File: src/rtl/mc8051_timing_ctrl.sv
// mc8051_timing_ctrl
// Machine-cycle phase sequencer and opcode-fetch front end. Steps the twelve
// phases S1_0..S6_1 of each machine cycle, stretches an instruction over
// 1-4 machine cycles, holds a phase while slow memory finishes, injects the
// interrupt LCALL opcode in place of the ROM byte and parks in an idle state.

module mc8051_timing_ctrl #(
    parameter logic [7:0] INT_OPCODE = 8'h12,
    parameter logic [3:0] IDLE_CODE  = 4'hF
) (
    input  logic       clk,
    input  logic       reset,
    input  logic [7:0] i_rom_data,
    input  logic       i_mem_ready,
    input  logic       i_s2_fetch,
    input  logic       i_s3_fetch,
    input  logic [1:0] i_ncycles,
    input  logic       i_int_req,
    input  logic       i_idle,
    output logic [3:0] o_t_p_d,
    output logic [7:0] o_instr_buf,
    output logic [1:0] o_cycle_cnt,
    output logic       o_opcode_fetch,
    output logic       o_instr_start,
    output logic       o_instr_done,
    output logic       o_int_ack
);

    localparam logic [3:0] PH_S1_0 = 4'd0;
    localparam logic [3:0] PH_S1_1 = 4'd1;
    localparam logic [3:0] PH_S2_1 = 4'd3;
    localparam logic [3:0] PH_S3_1 = 4'd5;
    localparam logic [3:0] PH_S6_1 = 4'hB;

    typedef enum logic {
        ST_RUN,
        ST_IDLE
    } state_t;

    state_t     state;
    logic [3:0] phase;
    logic [1:0] cycle_cnt;
    logic [7:0] instr_buf;
    logic       int_inject;

    logic       running;
    logic       fetch_slot;
    logic       stall;
    logic       boundary;

    // Decode of the current phase: fetch slot, memory stall and instruction end
    always_comb begin
        running    = (state == ST_RUN);
        fetch_slot = running && (phase == PH_S1_1) && (cycle_cnt == 2'd0);
        // An injected opcode needs no ROM read, so the fetch slot never waits on it
        stall      = running && !i_mem_ready &&
                     ((fetch_slot && !int_inject) ||
                      ((phase == PH_S2_1) && i_s2_fetch) ||
                      ((phase == PH_S3_1) && i_s3_fetch));
        boundary   = running && (phase == PH_S6_1) && (cycle_cnt == i_ncycles);
    end

    // Phase/cycle sequencer, opcode latch, interrupt injection and idle FSM
    always_ff @(posedge clk or posedge reset) begin
        if (reset) begin
            state      <= ST_RUN;
            phase      <= PH_S1_0;
            cycle_cnt  <= 2'd0;
            instr_buf  <= 8'h00;
            int_inject <= 1'b0;
        end else begin
            case (state)
                ST_RUN: begin
                    if (!stall) begin
                        if (fetch_slot) begin
                            instr_buf  <= int_inject ? INT_OPCODE : i_rom_data;
                            int_inject <= 1'b0;
                        end
                        if (phase == PH_S6_1) begin
                            phase <= PH_S1_0;
                            if (cycle_cnt == i_ncycles) begin
                                cycle_cnt <= 2'd0;
                                // Interrupt outranks idle; the request is a level,
                                // so it is only looked at here at the boundary
                                if (i_int_req) begin
                                    int_inject <= 1'b1;
                                end else if (i_idle) begin
                                    state <= ST_IDLE;
                                end
                            end else begin
                                cycle_cnt <= cycle_cnt + 2'd1;
                            end
                        end else begin
                            phase <= phase + 4'd1;
                        end
                    end
                end
                ST_IDLE: begin
                    // phase and cycle_cnt already sit at S1_0 / 0 from the boundary
                    if (i_int_req) begin
                        int_inject <= 1'b1;
                        state      <= ST_RUN;
                    end else if (!i_idle) begin
                        state <= ST_RUN;
                    end
                end
                default: state <= ST_RUN;
            endcase
        end
    end

    // Outputs decoded from the registered state
    always_comb begin
        o_t_p_d        = running ? phase : IDLE_CODE;
        o_instr_buf    = instr_buf;
        o_cycle_cnt    = cycle_cnt;
        o_opcode_fetch = fetch_slot && !int_inject;
        o_int_ack      = fetch_slot && int_inject;
        o_instr_start  = running && (phase == PH_S1_0) && (cycle_cnt == 2'd0);
        o_instr_done   = boundary;
    end

endmodule

File: config.mk
export PLATFORM = ihp-sg13g2
export DESIGN_NAME = mc8051_timing_ctrl
export DESIGN_NICKNAME = d
export VERILOG_FILES = /design/src/rtl/mc8051_timing_ctrl.sv
export SDC_FILE = /design/constraint.sdc
export NUM_CORES = 1
export LEC_CHECK = 0
export BUFFER_PORTS_ARGS = -buffer_cell sg13g2_buf_4
export CAP_MARGIN = 20
export CORE_MARGIN = 20
export CORE_UTILIZATION = 30
export DETAILED_ROUTE_END_ITERATION = 8
export GPL_ROUTABILITY_DRIVEN = 0
export PLACE_DENSITY = 0.63
export SYNTH_ARGS = -nofsm -noshare
export SYNTH_HDL_FRONTEND = slang
export SYNTH_SLANG_ARGS = --single-unit
File: constraint.sdc
create_clock -name clk -period 1.2 [get_ports clk]
set_input_delay 0.24 -clock clk [delete_from_list [all_inputs] [get_ports clk]]
set_output_delay 0.24 -clock clk [all_outputs]
set_load 0.005 [all_outputs]
==> results of run 1 <==
-- layer usage --
| layer | vias up | GRT usage | wire length (µm) |
|---|---|---|---|
| Metal5 | - | 0 | 0 |
| Metal4 | 0 | 0.0003755 | 95 |
| Metal3 | 34 | 0.05650 | 1422 |
| Metal2 | 427 | 0.1142 | 2377 |
| Metal1 | 499 | - | - |
-- worst max-delay path by stage --
stage	from	endpoint	slack [ns]	cells past startpoint
CTS	phase[1]$_DFFE_PP0P_	o_int_ack	0.01	4
global placement	phase[0]$_DFFE_PP0P_	o_instr_done	0.16	4
detailed placement	phase[0]$_DFFE_PP0P_	o_instr_buf[2]$_DFFE_PP0P_	0.1	4
floorplan	o_cycle_cnt[0]$_DFFE_PP0P_	o_instr_buf[0]$_DFFE_PP0P_	0.27	5
finish	phase[1]$_DFFE_PP0P_	o_instr_buf[2]$_DFFE_PP0P_	-0.01	6
global route	phase[1]$_DFFE_PP0P_	o_opcode_fetch	-0.08	4
-- power breakdown --
part | internal, mW | switching [mW]
sequential | 1.06 | 0.132
clock | 0.152 | 0.116
combinational | 0.525 | 0.422
-- layout by cell type, fill, tap and decap left out --
cell / n
sg13g2_a21o_1: 1
sg13g2_a21oi_1: 4
sg13g2_a221oi_1: 1
sg13g2_a22oi_1: 3
sg13g2_and2_1: 2
sg13g2_buf_1: 21
sg13g2_buf_2: 1
sg13g2_buf_4: 39
sg13g2_dfrbpq_1: 11
sg13g2_dfrbpq_2: 5
sg13g2_inv_1: 17
sg13g2_nand2_1: 8
sg13g2_nand2b_1: 1
sg13g2_nand2b_2: 1
sg13g2_nand3_1: 4
sg13g2_nand3b_1: 5
sg13g2_nand4_1: 1
sg13g2_nor2_1: 5
sg13g2_nor2_2: 2
sg13g2_nor2b_1: 3
sg13g2_nor2b_2: 1
sg13g2_nor3_1: 6
sg13g2_nor3_2: 1
sg13g2_nor4_1: 2
sg13g2_o21ai_1: 14
sg13g2_or2_1: 5
sg13g2_or3_1: 1
sg13g2_or3_2: 1
sg13g2_xor2_1: 2
-- area by class of cell --
| type | instances | area [µm²] |
|---|---|---|
| multi-input cells | 74 | 725.8 |
| fillers | 307 | 2691 |
| flip-flops and latches | 16 | 792.9 |
| clock buffers | 5 | 72.58 |
| inverters | 17 | 92.53 |
| repair buffers | 56 | 655.0 |
-- metrics by stage --
step	total power, mW	instance area [µm²]
floorplan	1.586	1647
global placement	2.016	2141
detailed placement	2.040	2141
CTS	2.331	2235
global route	2.551	2339
finish	2.405	2339
-- sequential cells by signal (all words and copies together), names as in the netlist --
register     cells
int_inject       1
phase            4
o_cycle_cnt      2
o_instr_buf      8
state            1
-- logic make-up (layout without fill, tap and decap cells) --
logic type             Yosys count  in the layout  share of synthesized area
AO/OA/AOI/OAI                   23             23                     0.1354
flip-flops                      16             16                     0.4758
AND/OR/NAND/NOR                 49             49                     0.2787
XOR/XNOR                         2              2                    0.01762
buffers and inverters           21             78                    0.09252
-- synth_stat cells --
cell,number,share of area
sg13g2_a21o_1,1,0.0077
sg13g2_a21oi_1,4,0.022
sg13g2_a221oi_1,1,0.0088
sg13g2_a22oi_1,3,0.020
sg13g2_and2_1,2,0.011
sg13g2_buf_1,1,0.0044
sg13g2_buf_4,2,0.018
sg13g2_buf_8,1,0.014
sg13g2_dfrbpq_1,16,0.48
sg13g2_inv_1,17,0.056
sg13g2_nand2_1,8,0.035
sg13g2_nand2b_1,2,0.011
sg13g2_nand3_1,4,0.022
sg13g2_nand3b_1,5,0.039
sg13g2_nand4_1,1,0.0066
sg13g2_nor2_1,6,0.026
sg13g2_nor2_2,1,0.0066
sg13g2_nor2b_1,4,0.022
sg13g2_nor3_1,6,0.033
sg13g2_nor3_2,1,0.0099
sg13g2_nor4_1,2,0.013
sg13g2_o21ai_1,14,0.077
sg13g2_or2_1,5,0.028
sg13g2_or3_1,2,0.015
sg13g2_xor2_1,2,0.018
-- what timing repair did --
| item | CTS | global route |
|---|---|---|
| setup buffers | 2 | 12 |
| endpoints found under the setup margin | 3 | 5 |
| pin swaps | 2 | 4 |
| resized for setup | 4 | 5 |
==> metrics.log, run 1 <==
INFO  metric run_status = complete, but fails checks
INFO  metric failed_checks = setup timing
INFO  metric vdd.ir_drop.worst = 0.009492 V
INFO  metric crit_buf_inv = 2
INFO  metric timing.hold.worst_endpoint = state$_DFF_PP0_
INFO  metric timing.critical_path.arrival = 1.26 ns
INFO  metric hold_buffers = 0
INFO  metric crit_path_end_kind = flop
INFO  metric beginning_of_the_worst_register_to_register_path = phase[1]$_DFFE_PP0P_
INFO  metric worst-slew-pin-transition = 0.2167 ns
INFO  metric syn-mean-instance-area = 14.84 µm²
INFO  metric placed_cells = 149
INFO  metric min_from = i_int_req
INFO  metric post_route_clock_period_utilization = 1.009
INFO  metric timing.critical_path.slowest_stage_cell = sg13g2_or3_2
INFO  metric worst_setup_slack_final = -0.01124 ns
INFO  metric cts.root.buffer_cell = sg13g2_buf_4
INFO  metric seq_area_frac_synth = 0.4758
INFO  metric final_core_util = 0.4650
INFO  metric first_pass_grt_wire_length = 5716 µm
INFO  metric ant_nets = 0
INFO  metric timing.critical_path.cells = nor3_2 > nand3_1 > buf_1 > buf_1 > or3_2 > o21ai_1
INFO  metric critical_path_class = reg2reg
INFO  metric drt_iter0_drc = 84
INFO  metric synthesis.area = 1647 µm²
INFO  metric postSynthCellCount = 111
INFO  metric report.final.hold_viol_count = 0
INFO  metric drtPass1Iterations = 4
INFO  metric core_area = 5030 µm²
INFO  metric cts_clk_pin_slew_worst_paths = 0.04 ns
INFO  metric critical_path_required = 1.24 ns
INFO  metric setup.worst_path.start_class = flop
INFO  metric pre_cts_slack = 0.09650 ns
INFO  metric max_cap_viols = 0
INFO  metric grt_pass1_vias = 920
INFO  metric num_vias = 960
INFO  metric worstHoldPathType = in2reg
INFO  metric dieHeight = 114.1 µm
INFO  metric cp_slowest_stage_delay = 0.21 ns
INFO  metric cts-htree-levels = 2
INFO  metric remaining_drc_errors = 0
INFO  metric drt-wirelength-per-cell = 23.19 µm
INFO  metric syn_nets = 128
INFO  metric largest_buffer_count_on_any_clock_path = 2
INFO  metric synth_seq_cells = 16
INFO  metric timing.reg2reg.setup_slack = -0.01 ns
INFO  metric drive_above_1_share = 0.3036
INFO  metric num-nets-final = 187
INFO  metric grt_start_max_net_pins = 9
INFO  metric cellLeakagePower = 183.5 nW
INFO  metric well_tap_cells = 0
INFO  metric max_freq = 825.6 MHz
INFO  metric chipWidth = 114.1 µm
INFO  metric skew_pair_late_insertion_delay = 0.18 ns
INFO  metric die_area = 13020 µm²
INFO  metric area_delta_synth_final = 41.96%
INFO  metric vias_per_cell = 5.714
INFO  metric ios = 35
INFO  metric start_util = 0.3276
INFO  metric fin_cells = 168
INFO  metric detailedPlacementHpwl = 3055 µm
INFO  metric slew-limit-headroom = 0.9136
INFO  metric cts_inserted_buffers = 5
INFO  metric globalRoute.totalOverflow = 0
INFO  metric setup_violations = 3
INFO  metric finalWirelength = 3896 µm
INFO  metric worstRegToRegCells = 6
INFO  metric tritoncts = done
INFO  metric yosys_warnings = 1
INFO  metric drv_fanout = 0
INFO  metric fin_crit = 1.211 ns
INFO  metric cpMostUsedCell = sg13g2_buf_1
INFO  metric critical_path.top_delay_family = simple AND/OR/NAND/NOR gates
INFO  metric worstPathMaxFanout = 6
INFO  metric cts.sink_count = 16
INFO  metric globalRouteTotalUtil = 0.04091
INFO  metric report.final.slew_viol_count = 0
INFO  metric fin_setup_tns = -0.01901 ns
INFO  metric fin_worst_skew = 0.003692 ns
INFO  metric number_of_antenna_violations_at_the_first_check_in_global_routing = 0
INFO  metric timing.hold.worst_path_depth = 2
INFO  metric portBuffers = 34
INFO  metric fp-row-count = 18
INFO  metric synth.distinct_cells = 25
INFO  metric diodes = 0
INFO  metric finalHoldWorstSlack = 0.1963 ns
INFO  metric cellPowerDensity = 1028 nW/µm²
INFO  metric timing.rr.end = o_instr_buf[2]$_DFFE_PP0P_
(Power assumes the default switching activity.)
==> run 2, diff against run 1 <==
- BUFFER_PORTS_ARGS: -buffer_cell sg13g2_buf_4 -> unset
- CORE_AREA: unset -> 20 20 83 86
- CORE_MARGIN: 20 -> unset
- CORE_UTILIZATION: 30 -> unset
- DIE_AREA: unset -> 0 0 103 106
- DONT_BUFFER_PORTS: unset -> 1
- PLACE_DENSITY: 0.63 -> 0.69
==> run 2 against run 1 <==
  * The run now ends clean
  * Non-clock buffer count fell by 45
  * Die area fell by 16%
  * Critical path depth fell by 2
  * Cell area fell by 26%
  * Global-route usage rose by 0.30 points
  * Critical endpoint is now o_int_ack
  * Highest routed layer unchanged
==> metrics.log, run 2 (same netlist as run 1, synthesis figures left out) <==
INFO  metric fin_setup_tns = 0 ns
INFO  metric drtPass1Iterations = 4
INFO  metric fin_worst_skew = 0.005571 ns
INFO  metric ios = 35
INFO  metric cp_slowest_stage_delay = 0.23 ns
INFO  metric wl_metal2 = 1806 µm
INFO  metric vias_per_cell = 6.325
INFO  metric area_of_combinational_cells_with_multiple_inputs = 727.6 µm²
INFO  metric globalRouteTotalUtil = 0.04393
INFO  metric timing.critical_path.arrival = 0.87 ns
INFO  metric num-nets-final = 142
INFO  metric detailedPlacementHpwl = 2650 µm
INFO  metric timing.critical_path.slowest_stage_cell = sg13g2_dfrbpq_2
INFO  metric post_route_clock_period_utilization = 0.9245
INFO  metric portBuffers = 0
INFO  metric timing.hold.worst_path_depth = 1
INFO  metric max_cap_viols = 0
INFO  metric layout.cells.most_common_list = sg13g2_inv_1, sg13g2_o21ai_1, sg13g2_dfrbpq_1, sg13g2_buf_1, sg13g2_nand2_1
INFO  metric drive_above_1_share = 0.1057
INFO  metric area_delta_synth_final = 5.287%
INFO  metric first_pass_grt_wire_length = 5011 µm
INFO  metric fillers = 249
INFO  metric skew_pair_late_insertion_delay = 0.18 ns
INFO  metric vdd.ir_drop.worst = 0.01162 V
INFO  metric ant_nets = 0
INFO  metric cellPowerDensity = 1136 nW/µm²
INFO  metric cts.root.buffer_cell = sg13g2_buf_2
INFO  metric grt_pass1_vias = 791
INFO  metric cts.sink_count = 16
INFO  metric report.final.slew_viol_count = 0
INFO  metric metal4RoutedLength = 24 µm
INFO  metric worstHoldPathType = in2reg
INFO  metric dieHeight = 106 µm
INFO  metric chipWidth = 103 µm
INFO  metric diodes = 0
INFO  metric most_common_cell_after_layout_fill_and_taps_aside = sg13g2_inv_1
INFO  metric run_status = finished clean
INFO  metric number_of_antenna_violations_at_the_first_check_in_global_routing = 0
INFO  metric worst-slew-pin-transition = 0.2121 ns
INFO  metric num_vias = 778
INFO  metric critical_path_required = 0.96 ns
INFO  metric routed-wl-metal3 = 1424 µm
INFO  metric remaining_drc_errors = 0
INFO  metric grt_start_max_net_pins = 9
INFO  metric cellLeakagePower = 130.7 nW
INFO  metric slew-limit-headroom = 0.9154
INFO  metric ff_latch_area = 787.5 µm²
INFO  metric timing.critical_path.cells = nor2b_1 > nand3_1 > buf_2 > nor2_1
INFO  metric cts_inserted_buffers = 5
INFO  metric start_util = 0.4365
INFO  metric well_tap_cells = 0
INFO  metric hold_buffers = 0
INFO  metric setup_violations = 0
INFO  metric report.final.hold_viol_count = 0
INFO  metric critical_path_class = reg2out
INFO  metric worst_setup_slack_final = 0.09056 ns
INFO  metric crit_path_end_kind = output port
INFO  metric cts-htree-levels = 2
INFO  metric worstRegToRegCells = 6
INFO  metric globalRoute.totalOverflow = 0
INFO  metric largest_buffer_count_on_any_clock_path = 2
INFO  metric largest_register_ff_count = 8
INFO  metric pre_cts_slack = 0.1485 ns
INFO  metric setup.worst_path.start_class = flop
INFO  metric fin_crit = 1.109 ns
INFO  metric core_area = 3774 µm²
INFO  metric tritoncts = done
INFO  metric max_freq = 901.4 MHz
INFO  metric fp-row-count = 16
INFO  metric worstPathMaxFanout = 8
INFO  metric drt-wirelength-per-cell = 26.46 µm
INFO  metric drv_fanout = 0
INFO  metric finalWirelength = 3255 µm
INFO  metric drt_iter0_drc = 45
INFO  metric cts_clk_pin_slew_worst_paths = 0.05 ns
INFO  metric die_area = 10920 µm²
INFO  metric rsz0062_at_grt = false
[run 2: cell type report]
class / instances / area share
Clock buffer: 5 / 0.02615
Timing Repair Buffer: 11 / 0.04707
Inverter: 17 / 0.05335
Sequential cell: 16 / 0.4540
Multi-Input combinational cell: 74 / 0.4195
[run 2: timing repair]
item | 4_1_cts | 5_1_grt
pin swaps | 0 | 2
resized for setup | 1 | 4
endpoints found under the setup margin | 1 | 3
setup buffers | 0 | 3
[run 2: final timing paths]
check / start / to / slack, ns
worst max register to register: phase[1]$_DFFE_PP0P_ / o_instr_buf[6]$_DFFE_PP0P_ / 0.14
min in group asynchronous: reset / int_inject$_DFFE_PP0P_ / 0.21
worst min register to register: o_instr_buf[0]$_DFFE_PP0P_ / o_instr_buf[0]$_DFFE_PP0P_ / 0.30
worst max-delay path: phase[0]$_DFFE_PP0P_ / o_int_ack / 0.09
max in group asynchronous: reset / o_instr_buf[1]$_DFFE_PP0P_ / 0.70
worst min-delay path: i_int_req / state$_DFF_PP0_ / 0.12
[run 2: stage by stage]
stage | util | total power [mW] | hold slack [ns] | cell area [µm²] | instances
floorplan | - | 1.586 | 0.2702 | 1647 | 111
global placement | 0.4361 | 1.723 | 0.2972 | 1646 | 115
detailed placement | 0.4361 | 1.756 | 0.2993 | 1646 | 115
CTS | 0.4500 | 1.948 | 0.1146 | 1698 | 120
global route | 0.4596 | 2.099 | 0.09836 | 1735 | 123
finish | 0.4596 | 1.970 | 0.1185 | 1735 | 123
[run 2: where the power goes]
part	total [mW]	internal [mW]	switching, mW
sequential	1.21	1.05	0.163
combinational	0.569	0.256	0.313
clock	0.191	0.0821	0.108
total	1.97	1.39	0.584
[run 2: layer usage]
| layer | vias up | track usage | part of all wire |
|---|---|---|---|
| Metal1 | 405 | - | - |
| Metal2 | 365 | 0.1172 | 0.55 |
| Metal3 | 8 | 0.06616 | 0.44 |
| Metal4 | 0 | 0 | 0.0074 |
| Metal5 | - | 0 | 0 |
[run 2: worst max-delay path: cells and delay by family (launching register included)]
| kind | cells | cell delay (ns) |
|---|---|---|
| AND/OR/NAND/NOR | 3 | 0.36 |
| flip-flops | 1 | 0.23 |
| buffers and inverters | 1 | 0.11 |
==> run 3, diff against run 2 <==
- CTS_CLUSTER_DIAMETER: unset -> 60
- PLACE_DENSITY: 0.69 -> 0.65
- clock period: 1.2 -> 1 ns (I/O delays scaled with it)
==> run 3 against run 2 <==
  * Cell area grew 8.8%
  * Die area is the same
  * Worst hold slack lost 0.042 ns
  * First-iteration DRC count grew 56%
  * Count of clock-buffer cells in the layout is the same
  * Wire length grew 7.1%
  * Sequential power grew 19%
  * Total power grew 27%
  * Clock skew shrank 0.0011 ns
  * Sequential share of layout area shrank 3.3 points
  * Sequential cell count is the same
  * Combinational power grew 48%
  * Largest power group unchanged
  * Highest routed layer unchanged
==> metrics.log, run 3 (same netlist as run 1, synthesis figures left out) <==
INFO  metric critical_path_required = 0.80 ns
INFO  metric num-nets-final = 155
INFO  metric cp_slowest_stage_delay = 0.22 ns
INFO  metric globalRoute.totalOverflow = 0
INFO  metric run_status = finished clean
INFO  metric vdd.ir_drop.worst = 0.005897 V
INFO  metric chipWidth = 103 µm
INFO  metric area_of_combinational_cells_with_multiple_inputs = 754.8 µm²
INFO  metric detailedPlacementHpwl = 2738 µm
INFO  metric vias_per_cell = 5.985
INFO  metric setup_violations = 0
INFO  metric largest_register_ff_count = 8
INFO  metric cellPowerDensity = 1331 nW/µm²
INFO  metric first_pass_grt_wire_length = 5090 µm
INFO  metric slew-limit-headroom = 0.9074
INFO  metric drive_above_1_share = 0.1985
INFO  metric worstPathMaxFanout = 4
INFO  metric worstHoldPathType = in2reg
INFO  metric well_tap_cells = 0
INFO  metric worst-slew-pin-transition = 0.2322 ns
INFO  metric core_area = 3774 µm²
INFO  metric ff_latch_area = 794.7 µm²
INFO  metric cts.sink_count = 16
INFO  metric cts_inserted_buffers = 5
INFO  metric globalRouteTotalUtil = 0.04470
INFO  metric cts.root.buffer_cell = sg13g2_buf_2
INFO  metric remaining_drc_errors = 0
INFO  metric timing.critical_path.cells = nor2b_2 > nand3_1 > buf_2 > nor2_2
INFO  metric crit_path_end_kind = output port
INFO  metric drt-wirelength-per-cell = 25.63 µm
INFO  metric pre_cts_slack = 0.06887 ns
INFO  metric number_of_antenna_violations_at_the_first_check_in_global_routing = 0
INFO  metric detailed_place.area = 1706 µm²
INFO  metric fin_crit = 0.9975 ns
INFO  metric die_area = 10920 µm²
INFO  metric area_delta_synth_final = 14.54%
INFO  metric report.final.hold_viol_count = 0
INFO  metric ios = 35
INFO  metric start_util = 0.4365
INFO  metric fin_cells = 136
INFO  metric most_common_cell_after_layout_fill_and_taps_aside = sg13g2_buf_1
INFO  metric timing.critical_path.slowest_stage_cell = sg13g2_dfrbpq_2
INFO  metric report.final.slew_viol_count = 0
INFO  metric portBuffers = 0
INFO  metric cts-htree-levels = 2
INFO  metric grt_pass1_vias = 774
INFO  metric finalWirelength = 3485 µm
INFO  metric finalHoldWorstSlack = 0.07627 ns
INFO  metric grt_start_max_net_pins = 9
INFO  metric dieHeight = 106 µm
INFO  metric critical_path_class = reg2out
INFO  metric placed_cells = 123
INFO  metric fin_setup_tns = 0 ns
INFO  metric post_route_clock_period_utilization = 0.9975
INFO  metric worst_setup_slack_final = 0.002481 ns
INFO  metric timing.hold.worst_path_depth = 1
INFO  metric fillers = 225
INFO  metric max_freq = 1002 MHz
INFO  metric hold_buffers = 0
INFO  metric setup.worst_path.start_class = flop
INFO  metric power = 2.512 mW
INFO  metric layout.cells.most_common_list = sg13g2_buf_1, sg13g2_inv_1, sg13g2_o21ai_1, sg13g2_buf_2, sg13g2_dfrbpq_1
INFO  metric drv_fanout = 0
INFO  metric fp-row-count = 16
INFO  metric largest_buffer_count_on_any_clock_path = 2
INFO  metric skew_pair_late_insertion_delay = 0.18 ns
INFO  metric timing.critical_path.arrival = 0.80 ns
INFO  metric drtPass1Iterations = 4
INFO  metric tritoncts = done
INFO  metric cts_clk_pin_slew_worst_paths = 0.05 ns
INFO  metric finish.instance_area = 1887 µm²
INFO  metric worstRegToRegCells = 5
INFO  metric cellLeakagePower = 125.5 nW
INFO  metric rsz0062_at_grt = true
INFO  metric final_core_util = 0.5000
INFO  metric max_cap_viols = 0
INFO  metric fin_worst_skew = 0.004426 ns
INFO  metric ant_nets = 0
INFO  metric diodes = 0
INFO  metric drt_iter0_drc = 70
INFO  metric num_vias = 814
## run 3: cell count changes in the layout (fill, tap and decap cells not counted), moves of 2 or more
| cell | before | now |
|---|---|---|
| sg13g2_buf_1 | 10 | 18 |
| sg13g2_dfrbpq_2 | 2 | 6 |
| sg13g2_dfrbpq_1 | 14 | 10 |
| sg13g2_nor4_1 | 2 | 0 |
| sg13g2_nor4_2 | 0 | 2 |
| sg13g2_buf_2 | 6 | 10 |
## run 3: worst paths after layout
check / start / to / slack, ns
setup / recovery: phase[0]$_DFFE_PP0P_ / o_opcode_fetch / 0.002
hold / removal: i_int_req / state$_DFF_PP0_ / 0.08
setup reg to reg: phase[0]$_DFFE_PP0P_ / o_instr_buf[3]$_DFFE_PP0P_ / 0.05
hold reg to reg: o_instr_buf[7]$_DFFE_PP0P_ / o_instr_buf[7]$_DFFE_PP0P_ / 0.30
max in group asynchronous: reset / int_inject$_DFFE_PP0P_ / 0.55
min in group asynchronous: reset / o_instr_buf[3]$_DFFE_PP0P_ / 0.42
## run 3: worst max-delay path: cells and delay by family, from the launching register on
kind                   cells  cell delay, ns
buffers and inverters      1            0.11
flip-flops                 1            0.22
AND/OR/NAND/NOR            3            0.28
## run 3: layer usage
metal	up-vias	wire length, µm	track usage
Metal1	432	-	-
Metal2	358	1885	0.1214
Metal3	24	1463	0.06583
Metal4	0	136	0
Metal5	-	0	0
## run 3: report_power, final
group	internal (mW)	switching (mW)
clock	0.0988	0.132
combinational	0.401	0.440
sequential	1.27	0.172
total	1.77	0.744
## run 3: final cells by class
type	count	share of cell area
Multi-Input combinational cell	74	0.4000
Clock buffer	5	0.02404
Sequential cell	16	0.4212
Inverter	17	0.04904
Timing Repair Buffer	24	0.1058
## run 3: repair_timing
action	CTS	global route
setup buffers	2	6
gates resized for setup	12	8
pin swaps	3	5
setup endpoints to repair	4	13
